===== config.mk =====
export PLATFORM = asap7
export DESIGN_NAME = keypad_serial_rx_flat
export DESIGN_NICKNAME = d
export VERILOG_FILES = /design/src/rtl/keypad_serial_rx_pkg.sv /design/src/rtl/keypad_serial_rx_if.sv /design/src/rtl/keypad_deser.sv /design/src/rtl/keypad_serial_rx.sv /design/src/flat_wrapper.sv
export SDC_FILE = /design/constraint.sdc
export NUM_CORES = 1
export LEC_CHECK = 0
export BUFFER_PORTS_ARGS = -buffer_cell BUFx2_ASAP7_75t_R
export CELL_PAD_IN_SITES_DETAIL_PLACEMENT = 1
export CELL_PAD_IN_SITES_GLOBAL_PLACEMENT = 2
export CORE_UTILIZATION = 31
export CORNER = TC
export CTS_BUF_LIST = BUFx4_ASAP7_75t_R BUFx8_ASAP7_75t_R
export CTS_CLUSTER_DIAMETER = 40
export DETAILED_ROUTE_END_ITERATION = 10
export PLACE_DENSITY_LB_ADDON = 0.25
export SYNTH_ARGS = -nofsm -noshare
export SYNTH_HDL_FRONTEND = slang
export SYNTH_HIERARCHICAL = 1
export SYNTH_MINIMUM_KEEP_SIZE = 0
export SYNTH_SLANG_ARGS = --single-unit

===== constraint.sdc =====
# times in ps, capacitances in fF
create_clock -name clk -period 420 [get_ports clk]
set_clock_uncertainty 15 [all_clocks]
set_input_delay 21 -clock clk [delete_from_list [all_inputs] [get_ports clk]]
set_output_delay 21 -clock clk [all_outputs]
set_load 2 [all_outputs]

===== src/rtl/keypad_serial_rx_pkg.sv =====
// rtl/keypad_serial_rx_pkg.sv - shared constants and P1 nibble helper for the keypad receiver
package keypad_serial_rx_pkg;

  typedef logic [7:0] key_vec_t;

  localparam int KEY_RIGHT  = 0;
  localparam int KEY_LEFT   = 1;
  localparam int KEY_UP     = 2;
  localparam int KEY_DOWN   = 3;
  localparam int KEY_A      = 4;
  localparam int KEY_B      = 5;
  localparam int KEY_SELECT = 6;
  localparam int KEY_START  = 7;

  localparam logic [15:0] P1_ADDR_DEFAULT = 16'hFF00;
  localparam logic [1:0]  P1_FIXED        = 2'b11;

  // Active-low group select; pressed keys read back as 0.
  function automatic logic [3:0] p1_nib(input logic [1:0] sel, input key_vec_t keys);
    logic [3:0] dir_grp;
    logic [3:0] btn_grp;
    dir_grp = sel[0] ? 4'h0 : keys[KEY_DOWN:KEY_RIGHT];
    btn_grp = sel[1] ? 4'h0 : keys[KEY_START:KEY_A];
    return ~(dir_grp | btn_grp);
  endfunction

endpackage


===== src/rtl/keypad_serial_rx_if.sv =====
// rtl/keypad_serial_rx_if.sv - serial link and CPU bus bundle for the keypad receiver
interface keypad_serial_rx_if;
  logic        hsync;
  logic        pvalid;
  logic        skey;
  logic [15:0] a;
  logic [7:0]  din;
  logic [7:0]  dout;
  logic        rd;
  logic        wr;
  logic        int_joy;

  modport master (
    output hsync, pvalid, skey, a, din, rd, wr,
    input  dout, int_joy
  );

  modport slave (
    input  hsync, pvalid, skey, a, din, rd, wr,
    output dout, int_joy
  );
endinterface


===== src/rtl/keypad_deser.sv =====
// rtl/keypad_deser.sv - hsync/pvalid framed MSB-first deserializer for the keypad link
module keypad_deser
  import keypad_serial_rx_pkg::*;
(
  input  logic     clk,
  input  logic     rstn,
  input  logic     hsync_i,
  input  logic     pvalid_i,
  input  logic     skey_i,
  output key_vec_t cap_data_o,
  output logic     cap_valid_o
);

  logic [3:0] cnt_q, cnt_d;
  key_vec_t   sh_q, sh_d;
  logic       armed_q, armed_d;
  logic       cap_valid_q, cap_valid_d;

  // armed_q blocks capture after reset until a real line start is seen.
  always_comb begin
    cnt_d       = cnt_q;
    sh_d        = sh_q;
    armed_d     = armed_q;
    cap_valid_d = 1'b0;
    if (hsync_i) begin
      cnt_d   = 4'd0;
      sh_d    = '0;
      armed_d = 1'b1;
    end else if (pvalid_i && armed_q && (cnt_q < 4'd8)) begin
      sh_d        = {sh_q[6:0], skey_i};
      cnt_d       = cnt_q + 4'd1;
      cap_valid_d = (cnt_q == 4'd7);
    end
  end

  always_ff @(posedge clk or negedge rstn) begin
    if (!rstn) begin
      cnt_q       <= 4'd0;
      sh_q        <= '0;
      armed_q     <= 1'b0;
      cap_valid_q <= 1'b0;
    end else begin
      cnt_q       <= cnt_d;
      sh_q        <= sh_d;
      armed_q     <= armed_d;
      cap_valid_q <= cap_valid_d;
    end
  end

  assign cap_data_o  = sh_q;
  assign cap_valid_o = cap_valid_q;

endmodule


===== src/rtl/keypad_serial_rx.sv =====
// rtl/keypad_serial_rx.sv - keypad link receiver with P1 register and joypad interrupt; optional KEYPAD_DEBOUNCE_EN filter
module keypad_serial_rx
  import keypad_serial_rx_pkg::*;
#(
  parameter logic [15:0] P1_ADDR        = P1_ADDR_DEFAULT,
  parameter int          DEBOUNCE_LINES = 2
) (
  input logic               clk,
  input logic               rstn,
  keypad_serial_rx_if.slave bus
);

  key_vec_t   cap_data;
  logic       cap_valid;
  key_vec_t   key_q, key_d;
  logic [1:0] sel_q, sel_d;
  logic [3:0] nib, nib_q;
  logic       int_q, int_d;
  logic       p1_hit;

  keypad_deser u_deser (
    .clk        (clk),
    .rstn       (rstn),
    .hsync_i    (bus.hsync),
    .pvalid_i   (bus.pvalid),
    .skey_i     (bus.skey),
    .cap_data_o (cap_data),
    .cap_valid_o(cap_valid)
  );

`ifdef KEYPAD_DEBOUNCE_EN
  localparam int RW = $clog2(DEBOUNCE_LINES + 1);
  localparam logic [RW-1:0] RUN_MAX = RW'(DEBOUNCE_LINES);

  key_vec_t      cand_q, cand_d;
  logic [RW-1:0] run_q, run_d;

  // run_q==0 only after reset, so the very first capture always starts a run.
  always_comb begin
    cand_d = cand_q;
    run_d  = run_q;
    key_d  = key_q;
    if (cap_valid) begin
      if ((cap_data == cand_q) && (run_q != '0)) begin
        run_d = (run_q == RUN_MAX) ? run_q : run_q + 1'b1;
      end else begin
        cand_d = cap_data;
        run_d  = RW'(1);
      end
      if (run_d >= RUN_MAX) key_d = cap_data;
    end
  end

  always_ff @(posedge clk or negedge rstn) begin
    if (!rstn) begin
      cand_q <= '0;
      run_q  <= '0;
    end else begin
      cand_q <= cand_d;
      run_q  <= run_d;
    end
  end
`else
  always_comb begin
    key_d = cap_valid ? cap_data : key_q;
  end
`endif

  assign p1_hit = (bus.a == P1_ADDR);
  assign nib    = p1_nib(sel_q, key_q);

  always_comb begin
    sel_d = (bus.wr && p1_hit) ? bus.din[5:4] : sel_q;
    int_d = |(nib_q & ~nib);
  end

  always_ff @(posedge clk or negedge rstn) begin
    if (!rstn) begin
      key_q <= '0;
      sel_q <= 2'b11;
      nib_q <= 4'hF;
      int_q <= 1'b0;
    end else begin
      key_q <= key_d;
      sel_q <= sel_d;
      nib_q <= nib;
      int_q <= int_d;
    end
  end

  assign bus.dout    = (bus.rd && p1_hit) ? {P1_FIXED, sel_q, nib} : 8'hFF;
  assign bus.int_joy = int_q;

endmodule


===== src/flat_wrapper.sv =====
// flat-port wrapper written by rule: the top's interface ports become plain ports
module keypad_serial_rx_flat import keypad_serial_rx_pkg::*;
#(
  parameter logic [15:0] P1_ADDR        = P1_ADDR_DEFAULT,
  parameter int          DEBOUNCE_LINES = 2
)
  (clk, rstn, bus_hsync, bus_pvalid, bus_skey, bus_a, bus_din, bus_rd, bus_wr, bus_dout, bus_int_joy);
  keypad_serial_rx_if bus_i ();
  input logic clk;
  input logic rstn;
  input wire logic [$bits(bus_i.hsync)-1:0] bus_hsync;
  input wire logic [$bits(bus_i.pvalid)-1:0] bus_pvalid;
  input wire logic [$bits(bus_i.skey)-1:0] bus_skey;
  input wire logic [$bits(bus_i.a)-1:0] bus_a;
  input wire logic [$bits(bus_i.din)-1:0] bus_din;
  input wire logic [$bits(bus_i.rd)-1:0] bus_rd;
  input wire logic [$bits(bus_i.wr)-1:0] bus_wr;
  output wire logic [$bits(bus_i.dout)-1:0] bus_dout;
  output wire logic [$bits(bus_i.int_joy)-1:0] bus_int_joy;
  assign bus_i.hsync = bus_hsync;
  assign bus_i.pvalid = bus_pvalid;
  assign bus_i.skey = bus_skey;
  assign bus_i.a = bus_a;
  assign bus_i.din = bus_din;
  assign bus_i.rd = bus_rd;
  assign bus_i.wr = bus_wr;
  assign bus_dout = bus_i.dout;
  assign bus_int_joy = bus_i.int_joy;
  keypad_serial_rx #(.P1_ADDR(P1_ADDR), .DEBOUNCE_LINES(DEBOUNCE_LINES)) u_core (.clk(clk), .rstn(rstn), .bus(bus_i));
endmodule

* Yosys cells after proc, flatten, opt, wreduce, memory -nomap -nowiden *
Cells that the tools add are included.

storage, ports and cells
  register bits = 29
  bits of input ports = 31
  logic and storage cells = 31

cells by class
  $add $sub $neg = 1
  magnitude comparators = 1
  equality and inequality tests = 2
  multiplexer cells = 9
  bitwise operators = 4
  reduce and logical (&&, ||, !) cells = 6

operators by type and width
  cell                                                count
  == test 16 bit (second input constant)              1
  2-to-1 mux 4 bit                                    4
  2-to-1 mux 8 bit                                    2
  NOT 4 bit                                           2
  2-to-1 mux 6 bit                                    1
  adder 4 x 1 -> 4 bit (second input constant)        1
  AND 4 bit                                           1
  == test 4 x 3 -> 1 bit (second input constant)      1
  logical AND 1 bit                                   4
  less-than comparator 4 bit (second input constant)  1
  OR 4 bit                                            1
  OR reduction 4 bit                                  1
  2-to-1 mux 1 bit                                    2
  nonzero test 2 bit                                  1

* Longest topological paths before layout *
Gate-level depths: netlist (run 1).

  depth after elaboration = 6
  mapped depth = 5
  gate-level depth less buffers = 4

* Modules after synthesis *
Netlist (run 1), hierarchy kept.

by module, submodules not included
  module            instances  cells an instance  area an instance (µm²)  sequential area each (µm²)
  keypad_serial_rx  1          72                 10.745                  5.686
  keypad_deser      1          63                 9.623                   5.307

* Worst setup path after synthesis (run 1) *
No wires, ideal clock.

  kind = in2out
  start point = input bus_a[7]
  end point = output bus_dout[0]
  arrival = 189.4 ps
  required time = 384.0 ps
  setup slack = 194.6 ps
  stages on the path = 4
  path buffers = 0
  path through = OR4x1 OR5x1 OR3x1 OR2x2

on the way
  cells in the longest elaborated chain, start to end = 3

RTL lines
  item                RTL line                text
  start: declaration  flat_wrapper.sv:14      input wire logic [$bits(bus_i.a)-1:0] bus_a;
  == test 16 bit      keypad_serial_rx.sv:69  assign p1_hit = (bus.a == P1_ADDR);
  logical AND 1 bit   keypad_serial_rx.sv:91  assign bus.dout = (bus.rd && p1_hit) ? {P1_FIXED, sel_q, nib} : 8'hFF;
  2-to-1 mux 6 bit    keypad_serial_rx.sv:91
  end: declaration    flat_wrapper.sv:18      output wire logic [$bits(bus_i.dout)-1:0] bus_dout;

No other way between the ends.

* Final worst setup path (run 1) *
  start point = input bus_a[7]
  end point = output bus_dout[2]

The elaborated chain is that of the path after synthesis.

==> metrics.txt, run 1 <==
# TYPE chip_impl_metric gauge
chip_impl_info{name="result_of_the_run",value="finished, final reports clean"} 1
chip_impl_metric{name="timing.final.crit_period",unit="ps"} 268
chip_impl_metric{name="worst_ep_arrival_time",unit="ps"} 232
chip_impl_metric{name="clock-sinks",unit=""} 29
chip_impl_metric{name="grt_first_pass_wirelength",unit="µm"} 637
chip_impl_metric{name="die_span_y",unit="µm"} 10.1
chip_impl_metric{name="finalCritPeriodShare",unit=""} 0.638
chip_impl_metric{name="synth.yosys.seq_area_share",unit=""} 0.540
chip_impl_metric{name="worst_path_largest_cell_delay",unit="ps"} 61
chip_impl_info{name="rsz_0062_raised_after_global_routing",value="false"} 1
chip_impl_metric{name="antenna-diode-count",unit=""} 0
chip_impl_metric{name="report.final.setup_viol",unit=""} 0
chip_impl_metric{name="effective_utilization_at_floorplan",unit=""} 0.323
chip_impl_metric{name="regArea",unit="µm²"} 11.0
chip_impl_metric{name="finish.net_count",unit=""} 234
chip_impl_metric{name="clock_latency",unit="ps"} 52
chip_impl_metric{name="finalSetupTns",unit="ps"} 0
chip_impl_metric{name="path_clk_slew",unit="ps"} 18
chip_impl_metric{name="ctsHtreeMaxLevel",unit=""} 2
chip_impl_metric{name="relative_slew_slack",unit=""} 0.601
chip_impl_metric{name="grt_start_max_net_pins",unit=""} 24
chip_impl_metric{name="first_drt_iteration_drcs",unit=""} 15
chip_impl_info{name="cts_tree",value="built"} 1
chip_impl_metric{name="syn-mean-instance-area",unit="µm²"} 0.151
chip_impl_metric{name="routed_wire_length_per_instance",unit="µm"} 1.49
chip_impl_metric{name="overflow",unit=""} 0
chip_impl_metric{name="instance_count_of_the_mapped_netlist",unit=""} 135
chip_impl_metric{name="postLayoutCoreUtil",unit=""} 0.419
chip_impl_metric{name="finalHoldViolCount",unit=""} 0
chip_impl_metric{name="n_fill_cell",unit=""} 405
chip_impl_metric{name="placementRows",unit=""} 29
chip_impl_info{name="cts_root_buffer",value="BUFx4"} 1
chip_impl_info{name="crit_slowest_cell",value="OR5x1"} 1
chip_impl_info{name="leading_cell_type_in_the_layout_fill_and_taps_excluded",value="BUFx2"} 1
chip_impl_metric{name="numCtsBuffers",unit=""} 5
chip_impl_metric{name="vias",unit=""} 1423
chip_impl_metric{name="preCtsSetupSlack",unit="ps"} 151
chip_impl_metric{name="ys_seq_elements",unit=""} 29
chip_impl_info{name="highest_count_cells_in_the_layout_ignoring_fill_and_taps",value="BUFx2 (41), TIEHIx1 (31), DFFASRHQNx1 (29)"} 1
chip_impl_metric{name="drtAntennaViolNets",unit=""} 0
chip_impl_info{name="endpoint_kind",value="output port"} 1
chip_impl_info{name="critPathMostFrequentCell",value="BUFx2"} 1
chip_impl_metric{name="detail_route.wirelength",unit="µm"} 390
chip_impl_metric{name="yosys_warnings",unit=""} 34
chip_impl_info{name="timing.critical_path.max_delay_family",value="simple AND/OR/NAND/NOR gates"} 1
chip_impl_metric{name="die_area",unit="µm²"} 102
chip_impl_metric{name="area_after_dpl",unit="µm²"} 24.9
chip_impl_metric{name="crit_required",unit="ps"} 384
chip_impl_metric{name="grt_use_total",unit=""} 0.0498
chip_impl_info{name="cp_cell_sequence",value="BUFx2, OR4x1, OR5x1, OR3x1, OR2x2, BUFx2"} 1
chip_impl_info{name="worstSetupStartpointType",value="primary input"} 1
chip_impl_metric{name="io-pin-count",unit=""} 40
chip_impl_metric{name="power-per-cell-area",unit="nW/µm²"} 5080
chip_impl_metric{name="cp_num_buf_inv",unit=""} 2
chip_impl_metric{name="globalplace.congestion",unit=""} 0.492
chip_impl_metric{name="number_of_global_route_vias_before_repair",unit=""} 1476
chip_impl_metric{name="worst-slew-pin-transition",unit="ps"} 128
chip_impl_metric{name="viasPerCell",unit=""} 5.45
chip_impl_metric{name="first_pass_iters",unit=""} 3
chip_impl_metric{name="hpwlAfterDp",unit="µm"} 299
chip_impl_metric{name="max_cap_viol_count",unit=""} 0
chip_impl_metric{name="synthToLayoutAreaGrowth",unit="%"} 29.6
chip_impl_metric{name="achievable-frequency",unit="MHz"} 3730
chip_impl_metric{name="synth.distinct_cells",unit=""} 26
chip_impl_metric{name="final_critical_path_setup_slack",unit="ps"} 152
chip_impl_info{name="timing_worst_setup_path_type",value="in -> out"} 1
chip_impl_info{name="min_path_type",value="in -> reg"} 1
chip_impl_metric{name="multi_input_area",unit="µm²"} 7.60
chip_impl_metric{name="drive_above_1_share",unit=""} 0.409
chip_impl_metric{name="chipWidth",unit="µm"} 10.1
chip_impl_metric{name="largest_fanout_on_the_critical_path",unit=""} 6
chip_impl_metric{name="placeableCoreArea",unit="µm²"} 63.0
chip_impl_metric{name="post_cts.resized_instances",unit=""} 0
chip_impl_metric{name="vdd_drop_max",unit="µV"} 1870
chip_impl_metric{name="postLayoutCellArea",unit="µm²"} 26.4
chip_impl_metric{name="slew_violations",unit=""} 0
chip_impl_metric{name="p_leak",unit="nW"} 18.0
chip_impl_metric{name="synthesis.area",unit="µm²"} 20.4
chip_impl_metric{name="port-buffer-count",unit=""} 31
chip_impl_metric{name="clock_tree.buffer_depth",unit=""} 2
chip_impl_metric{name="drt_drc_violations_left",unit=""} 0
chip_impl_metric{name="post-layout-total-power",unit="µW"} 134
## state kept, by name, indices dropped and copies added (netlist names)
signal	count
u_core/key_q	8
u_core/sel_q	2
u_core/bus.int_joy	1
u_core/nib_q	4
u_core/u_deser/cap_data_o	8
u_core/u_deser/cap_valid_o	1
u_core/u_deser/armed_q	1
u_core/u_deser/cnt_q	4
## kinds of logic after synthesis
group	after synthesis	share of synthesized area
flops	29	0.540
compound gates	28	0.160
simple gates	46	0.213
buf+inv	30	0.0830
other cells	2	0.00429
## final timing paths
path | start | to | slack [ps] | cells past startpoint
setup / recovery | bus_a[7] | bus_dout[2] | 152 | 6
hold / removal | bus_hsync | u_core/u_deser/cap_valid_o | 2 | 4
setup reg to reg | u_core/u_deser/armed_q | u_core/u_deser/cap_data_o[2] | 183 | 3
hold reg to reg | u_core/nib_q[0] | u_core/bus.int_joy | 50 | 2
max in group asynchronous | rstn | u_core/key_q[5] | 334 | 5
min in group asynchronous | rstn | u_core/nib_q[3] | 15 | 5
## report_power, final
part           switching (mW)  total (mW)  internal [mW]  leakage [nW]
sequential            0.00124      0.0559         0.0547          4.56
combinational         0.00987      0.0185        0.00857          12.4
clock                  0.0264      0.0599         0.0335         0.955
## routing by layer
| layer | routed length (µm) | track usage |
|---|---|---|
| M2 | 139 | 0.0908 |
| M5 | 28 | 0.0258 |
| M4 | 25 | 0.0191 |
| M6 | 0 | 0 |
| M7 | 0 | 0 |
| M3 | 197 | 0.107 |
## final cells by class
class,instances,area share
sequential,29,0.416
timing repair buffer,41,0.113
tap,58,0.0641
tie,31,0.0514
inverter,21,0.0375
clock buffer,7,0.0298
multi-input combinational,74,0.288
## cell usage after synthesis
| master | number | share of area |
|---|---|---|
| AND5x1 | 1 | 0.0057 |
| AND2x2 | 1 | 0.0043 |
| AO21x2 | 1 | 0.0050 |
| BUFx2 | 8 | 0.029 |
| INVx2 | 5 | 0.014 |
| NOR3x1 | 1 | 0.0079 |
| OR4x1 | 3 | 0.015 |
| NAND2x1 | 6 | 0.026 |
| AND3x2 | 2 | 0.010 |
| OR3x2 | 1 | 0.0050 |
| OA22x2 | 6 | 0.043 |
| AND3x1 | 1 | 0.0043 |
| AOI21x1 | 1 | 0.0057 |
| INVx1 | 16 | 0.034 |
| DFFASRHQNx1 | 29 | 0.54 |
| OR3x1 | 11 | 0.047 |
| OA21x2 | 3 | 0.015 |
| AO21x1 | 8 | 0.034 |
| TIEHIx1 | 2 | 0.0043 |
| OR2x2 | 6 | 0.026 |
| BUFx4f | 1 | 0.0057 |
| NOR2x1 | 10 | 0.043 |
| OR5x1 | 2 | 0.011 |
| NAND2x2 | 1 | 0.0072 |
| OA211x2 | 8 | 0.046 |
| AO31x2 | 1 | 0.011 |
## metrics by stage
stage / hold slack, ps / cells
finish: 1.55 / 261
global route: 1.64 / 261
CTS: 0.143 / 261
detailed placement: 25.3 / 244
global placement: 24.4 / 244
floorplan: -20.7 / 164
## worst min-delay path, delay by kind of cell
family / cells / cell delay [ps]
buf+inv: 3 / 52
simple gates: 1 / 11
## repair_timing
item / in CTS / in global routing
endpoints found under the hold margin: 34 / 0
endpoints found under the setup margin: 0 / 0
hold buffers: 10 / 0
setup buffers: 0 / 0
No activity file was read; power rests on OpenSTA's default activity.
==> run 2: changes to the inputs <==
Clock period 420 ps to 240 ps, I/O delays scaled along.
==> run 2 against run 1 <==
Against the previous run:
- global-route usage grew 0.42 points
- setup slack lost 140 ps
- sequential power grew 75%
- first-iteration DRC count grew 93%
- wire length grew 8.5%
- die area is the same
- hold slack gained 1.0 ps
- cell count grew 3.8%
- via count grew 3.9%
- sequential share of layout area shrank 1.5 points
==> metrics.txt, run 2 (synthesis gave the netlist of run 1 again) <==
# TYPE chip_impl_metric gauge
chip_impl_info{name="result_of_the_run",value="finished, final reports clean"} 1
chip_impl_metric{name="post-layout-total-power",unit="µW"} 247
chip_impl_metric{name="drive_above_1_share",unit=""} 0.451
chip_impl_metric{name="number_of_global_route_vias_before_repair",unit=""} 1586
chip_impl_metric{name="power-per-cell-area",unit="nW/µm²"} 9020
chip_impl_metric{name="numPlacedInstances",unit=""} 248
chip_impl_metric{name="viasPerCell",unit=""} 5.46
chip_impl_metric{name="grt_start_max_net_pins",unit=""} 24
chip_impl_metric{name="die_area",unit="µm²"} 102
chip_impl_metric{name="die_span_y",unit="µm"} 10.1
chip_impl_metric{name="max_cap_viol_count",unit=""} 0
chip_impl_metric{name="cp_num_buf_inv",unit=""} 2
chip_impl_metric{name="drtAntennaViolNets",unit=""} 0
chip_impl_metric{name="largest_fanout_on_the_critical_path",unit=""} 6
chip_impl_metric{name="antenna-diode-count",unit=""} 0
chip_impl_metric{name="effective_utilization_at_floorplan",unit=""} 0.323
chip_impl_metric{name="first_pass_iters",unit=""} 2
chip_impl_metric{name="worst-slew-pin-transition",unit="ps"} 104
chip_impl_metric{name="numCtsBuffers",unit=""} 5
chip_impl_metric{name="timing.final.crit_period",unit="ps"} 233
chip_impl_metric{name="finalCritPeriodShare",unit=""} 0.970
chip_impl_metric{name="finish.net_count",unit=""} 243
chip_impl_metric{name="vdd_drop_max",unit="µV"} 2480
chip_impl_metric{name="port-buffer-count",unit=""} 31
chip_impl_metric{name="first_drt_iteration_drcs",unit=""} 29
chip_impl_metric{name="worst_path_largest_cell_delay",unit="ps"} 60
chip_impl_metric{name="placementRows",unit=""} 29
chip_impl_metric{name="clock_tree.buffer_depth",unit=""} 2
chip_impl_info{name="rsz_0062_raised_after_global_routing",value="false"} 1
chip_impl_metric{name="achievable-frequency",unit="MHz"} 4290
chip_impl_info{name="cts_root_buffer",value="BUFx4"} 1
chip_impl_metric{name="relative_slew_slack",unit=""} 0.675
chip_impl_info{name="leading_cell_type_in_the_layout_fill_and_taps_excluded",value="BUFx2"} 1
chip_impl_metric{name="finalHoldWorstSlack",unit="ps"} 2.56
chip_impl_metric{name="fin_cells",unit=""} 271
chip_impl_info{name="crit_slowest_cell",value="DFFASRHQNx1"} 1
chip_impl_metric{name="grt_use_total",unit=""} 0.0540
chip_impl_metric{name="report.final.setup_viol",unit=""} 0
chip_impl_info{name="cp_cell_sequence",value="INVx2, OA22x2, OR2x2, BUFx3"} 1
chip_impl_metric{name="p_leak",unit="nW"} 20.1
chip_impl_metric{name="detail_route.wirelength",unit="µm"} 423
chip_impl_metric{name="io-pin-count",unit=""} 40
chip_impl_metric{name="area_after_dpl",unit="µm²"} 25.2
chip_impl_metric{name="slew_violations",unit=""} 0
chip_impl_metric{name="clock-sinks",unit=""} 29
chip_impl_info{name="timing.critical_path.max_delay_family",value="flip-flops"} 1
chip_impl_info{name="worstSetupStartpointType",value="flop"} 1
chip_impl_metric{name="postLayoutCellArea",unit="µm²"} 27.4
chip_impl_info{name="endpoint_kind",value="output port"} 1
chip_impl_metric{name="path_clk_slew",unit="ps"} 19
chip_impl_metric{name="finalHoldViolCount",unit=""} 0
chip_impl_metric{name="vias",unit=""} 1479
chip_impl_metric{name="worst_ep_arrival_time",unit="ps"} 206
chip_impl_metric{name="crit_required",unit="ps"} 213
chip_impl_metric{name="overflow",unit=""} 0
chip_impl_metric{name="clock_latency",unit="ps"} 53
chip_impl_info{name="min_path_type",value="in -> reg"} 1
chip_impl_metric{name="hpwlAfterDp",unit="µm"} 320
chip_impl_metric{name="drt_drc_violations_left",unit=""} 0
chip_impl_metric{name="grt_first_pass_wirelength",unit="µm"} 684
chip_impl_metric{name="ctsHtreeMaxLevel",unit=""} 2
chip_impl_metric{name="routed_wire_length_per_instance",unit="µm"} 1.56
chip_impl_metric{name="synthToLayoutAreaGrowth",unit="%"} 34.6
chip_impl_metric{name="postLayoutCoreUtil",unit=""} 0.435
chip_impl_info{name="highest_count_cells_in_the_layout_ignoring_fill_and_taps",value="BUFx2 (42), TIEHIx1 (31), DFFASRHQNx1 (29)"} 1
chip_impl_metric{name="globalplace.congestion",unit=""} 0.511
chip_impl_info{name="timing_worst_setup_path_type",value="reg -> out"} 1
chip_impl_metric{name="chipWidth",unit="µm"} 10.1
chip_impl_metric{name="placeableCoreArea",unit="µm²"} 63.0
chip_impl_info{name="cts_tree",value="built"} 1
[run 2: final cells by class]
class / instances / area (µm²)
multi-input cells: 74 / 7.61
fillers: 405 / 35.6
inverters: 21 / 1.02
well taps: 58 / 1.69
repair buffers: 50 / 3.82
clock inverters: 1 / 0.0583
flip-flops and latches: 29 / 11.0
clock buffers: 7 / 0.860
tie cells: 31 / 1.36
[run 2: worst min-delay path: cells and delay by family]
family | cells | cell delay (ps)
and+or+nand+nor | 3 | 54
buffers and inverters | 1 | 19
[run 2: where the power goes]
| group | total (mW) | internal (mW) | leakage, nW | switching, mW |
|---|---|---|---|---|
| logic | 0.0331 | 0.0155 | 14.4 | 0.0176 |
| registers | 0.0977 | 0.0955 | 4.56 | 0.00219 |
| clock network | 0.116 | 0.0663 | 1.13 | 0.0501 |
| total | 0.247 | 0.177 | 20.1 | 0.0699 |
[run 2: path summary, 6_finish.rpt]
check                                   startpoint                    endpoint  slack [ps]  cells after the start
setup / recovery                   u_core/sel_q[1]                 bus_dout[3]           7                      4
hold / removal                          bus_pvalid  u_core/u_deser/cap_valid_o           3                      4
setup reg to reg           u_core/u_deser/cnt_q[1]     u_core/u_deser/cnt_q[3]          22                      4
min in group asynchronous                     rstn             u_core/nib_q[3]           4                      5
hold reg to reg                    u_core/nib_q[2]          u_core/bus.int_joy          50                      2
max in group asynchronous                     rstn      u_core/u_deser/armed_q         162                      5
[run 2: per-layer routing]
metal  routed length [µm]  GRT usage
M7                      0          0
M6                      0          0
M5                     28     0.0258
M4                     26     0.0211
M3                    222      0.123
M2                    146     0.0918
[run 2: timing repair]
item | 4_1_cts | 5_1_grt
hold endpoints to repair | 37 | 0
gates resized for setup | 3 | 4
pin swaps | 0 | 7
hold buffers | 14 | 0
setup buffers | 0 | 1
endpoints found under the setup margin | 6 | 6
[run 2: per-stage QoR]
step	setup WS, ps	TNS, ps
6_report	7.14	0
5_1_grt	0.0298	0
4_1_cts	1.78	0
3_5_place_dp	-2.28	-12.2
3_3_place_gp	2.43	0
2_1_floorplan	32.6	0
==> run 3: changes to the inputs <==
--- a/config.mk
+++ b/config.mk
@@ -7,4 +7,5 @@
 export LEC_CHECK = 0
 export BUFFER_PORTS_ARGS = -buffer_cell BUFx2_ASAP7_75t_R
+export CAP_MARGIN = 30
 export CELL_PAD_IN_SITES_DETAIL_PLACEMENT = 1
 export CELL_PAD_IN_SITES_GLOBAL_PLACEMENT = 2
--- a/constraint.sdc
+++ b/constraint.sdc
@@ -4,3 +4,3 @@
 set_input_delay 12 -clock clk [delete_from_list [all_inputs] [get_ports clk]]
 set_output_delay 12 -clock clk [all_outputs]
-set_load 2 [all_outputs]
+set_load 1 [all_outputs]
==> run 3 against run 2 <==
Against the previous run:
- critical path depth increased by 2
- non-clock buffer count decreased by 1
- combinational power about the same
- hold slack improved by 1.5 ps
- sequential power about the same
- largest power group unchanged
- first-iteration DRC count decreased by 17%
- largest cell class unchanged
- die area unchanged
==> metrics.txt, run 3 (synthesis gave the netlist of run 1 again) <==
# TYPE chip_impl_metric gauge
chip_impl_metric{name="grt_start_max_net_pins",unit=""} 24
chip_impl_metric{name="vias",unit=""} 1461
chip_impl_metric{name="grt_use_total",unit=""} 0.0532
chip_impl_info{name="rsz_0062_raised_after_global_routing",value="true"} 1
chip_impl_metric{name="first_drt_iteration_drcs",unit=""} 24
chip_impl_metric{name="ctsHtreeMaxLevel",unit=""} 2
chip_impl_metric{name="placementRows",unit=""} 29
chip_impl_metric{name="postLayoutCellArea",unit="µm²"} 27.1
chip_impl_metric{name="effective_utilization_at_floorplan",unit=""} 0.323
chip_impl_info{name="hold_path_startpoint",value="bus_pvalid"} 1
chip_impl_info{name="cts_root_buffer",value="BUFx4"} 1
chip_impl_metric{name="clock_tree.buffer_depth",unit=""} 2
chip_impl_metric{name="io-pin-count",unit=""} 40
chip_impl_metric{name="grt_first_pass_wirelength",unit="µm"} 669
chip_impl_metric{name="port-buffer-count",unit=""} 31
chip_impl_metric{name="timing.reg2reg.setup_slack",unit="ps"} 22
chip_impl_metric{name="achievable-frequency",unit="MHz"} 4280
chip_impl_metric{name="cell_internal_pwr",unit="µW"} 170
chip_impl_metric{name="number_of_global_route_vias_before_repair",unit=""} 1533
chip_impl_metric{name="drtAntennaViolNets",unit=""} 0
chip_impl_metric{name="vdd_drop_max",unit="µV"} 2280
chip_impl_metric{name="report.final.setup_viol",unit=""} 0
chip_impl_metric{name="share_clk_of_total_power",unit=""} 0.445
chip_impl_metric{name="clock-sinks",unit=""} 29
chip_impl_metric{name="first_pass_iters",unit=""} 4
chip_impl_info{name="cts_tree",value="built"} 1
chip_impl_info{name="rr_endpoint",value="u_core/u_deser/cnt_q[3]"} 1
chip_impl_info{name="grt.busiest_layer",value="M3"} 1
chip_impl_metric{name="synthToLayoutAreaGrowth",unit="%"} 33.0
chip_impl_metric{name="p_leak",unit="nW"} 19.3
chip_impl_metric{name="largest_fanout_on_the_critical_path",unit=""} 6
chip_impl_metric{name="power-per-cell-area",unit="nW/µm²"} 8680
chip_impl_metric{name="relative_slew_slack",unit=""} 0.682
chip_impl_metric{name="timing.reg2reg.worst_path_depth",unit=""} 4
chip_impl_info{name="endpoint_kind",value="output port"} 1
chip_impl_info{name="timing_worst_setup_path_type",value="in -> out"} 1
chip_impl_metric{name="overflow",unit=""} 0
chip_impl_metric{name="timing.final.crit_period",unit="ps"} 234
chip_impl_metric{name="finish.net_count",unit=""} 242
chip_impl_info{name="result_of_the_run",value="finished, final reports clean"} 1
chip_impl_metric{name="net_sw_power",unit="µW"} 65.4
chip_impl_metric{name="worst_ep_arrival_time",unit="ps"} 207
chip_impl_metric{name="crit_required",unit="ps"} 213
chip_impl_info{name="timing.hold.worst_endpoint",value="u_core/u_deser/cap_valid_o"} 1
chip_impl_metric{name="global_route.usage.m2",unit=""} 0.0896
chip_impl_metric{name="hpwlAfterDp",unit="µm"} 314
chip_impl_metric{name="drt_drc_violations_left",unit=""} 0
chip_impl_info{name="worstReg2RegStart",value="u_core/u_deser/cnt_q[1]"} 1
chip_impl_metric{name="slew_violations",unit=""} 0
chip_impl_metric{name="area_after_dpl",unit="µm²"} 25.2
chip_impl_metric{name="multi_input_area",unit="µm²"} 7.61
chip_impl_info{name="leading_cell_type_in_the_layout_fill_and_taps_excluded",value="BUFx2"} 1
chip_impl_metric{name="antenna-diode-count",unit=""} 0
chip_impl_metric{name="n_fill_cell",unit=""} 401
chip_impl_metric{name="die_area",unit="µm²"} 102
chip_impl_metric{name="post-layout-total-power",unit="µW"} 235
chip_impl_metric{name="detail_route.wirelength",unit="µm"} 408
chip_impl_metric{name="netSwitchingFraction",unit=""} 0.278
chip_impl_metric{name="finalHoldViolCount",unit=""} 0
chip_impl_metric{name="postLayoutCoreUtil",unit=""} 0.430
chip_impl_metric{name="cts_setup_buffers",unit=""} 0
chip_impl_metric{name="clock_latency",unit="ps"} 53
chip_impl_metric{name="chipWidth",unit="µm"} 10.1
chip_impl_metric{name="die_span_y",unit="µm"} 10.1
chip_impl_metric{name="finalCritPeriodShare",unit=""} 0.973
chip_impl_metric{name="path_clk_slew",unit="ps"} 18
chip_impl_metric{name="global_route.usage.m4",unit=""} 0.0219
chip_impl_info{name="highest_count_cells_in_the_layout_ignoring_fill_and_taps",value="BUFx2 (45), TIEHIx1 (31), DFFASRHQNx1 (29)"} 1
chip_impl_metric{name="placeableCoreArea",unit="µm²"} 63.0
chip_impl_metric{name="drive_above_1_share",unit=""} 0.445
chip_impl_info{name="worstSetupStartpointType",value="primary input"} 1
chip_impl_info{name="min_path_type",value="in -> reg"} 1
chip_impl_metric{name="power.share.combinational",unit=""} 0.140
chip_impl_metric{name="holdPathStages",unit=""} 4
chip_impl_metric{name="m3_usage",unit=""} 0.118
chip_impl_metric{name="globalplace.congestion",unit=""} 0.510
chip_impl_metric{name="routed_wire_length_per_instance",unit="µm"} 1.52
chip_impl_metric{name="max_cap_viol_count",unit=""} 0
chip_impl_metric{name="regArea",unit="µm²"} 11.0
chip_impl_metric{name="worst-slew-pin-transition",unit="ps"} 102
chip_impl_metric{name="power_frac_seq",unit=""} 0.416
chip_impl_metric{name="numCtsBuffers",unit=""} 5
chip_impl_metric{name="viasPerCell",unit=""} 5.43
run 3: area by class of cell:
class	instances	share of cell area
tie	31	0.0501
tap	58	0.0624
sequential	29	0.406
clock buffer	7	0.0291
multi-input combinational	74	0.281
timing repair buffer	49	0.134
inverter	21	0.0377
run 3: worst max-delay path by stage:
stage	slack [ps]	end	from	cells after the start
floorplan	35	bus_dout[0]	bus_a[7]	4
global placement	5	bus_dout[2]	bus_a[7]	6
detailed placement	0.5	bus_dout[4]	bus_a[7]	6
CTS	0.5	bus_dout[4]	bus_a[7]	6
global route	-0.4	bus_dout[2]	u_core/sel_q[0]	4
finish	6	bus_dout[3]	bus_a[7]	6
run 3: per-stage QoR:
stage	worst slack [ps]	TNS, ps	instances	hold WS, ps
after floorplan	35.0	0	164	-29.7
after global placement	4.59	0	248	15.6
after detailed placement	0.545	0	248	16.4
after CTS	0.545	0	269	2.86
after global routing	-0.386	-0.527	269	3.87
final	6.46	0	269	4.08
run 3: layer usage:
layer | vias to the layer above | wire [µm]
M7 | - | 0
M6 | 0 | 0
M5 | 0 | 34
M4 | 33 | 31
M3 | 75 | 210
M2 | 787 | 131
M1 | 566 | -
run 3: timing repair:
item,in CTS,in global routing
pin swaps,0,1
gates resized for setup,1,2
hold buffers,14,0
cloned,0,0
endpoints found under the setup margin,2,6
hold endpoints to repair,37,0
run 3: power groups by stage:
stage          combinational, mW  clock, mW  sequential, mW
5_1_grt                   0.0349      0.111          0.0979
3_5_place_dp              0.0297          0           0.100
3_3_place_gp              0.0290          0           0.100
4_1_cts                   0.0328      0.106          0.0978
6_report                  0.0329      0.105          0.0978
2_1_floorplan             0.0181          0           0.100
run 3: worst max-delay path, cell delays in order:
cell	delay [ps]
BUFx2	15
OR4x1	36
OR5x1	51
OR3x2	45
OR2x2	27
BUFx2	19
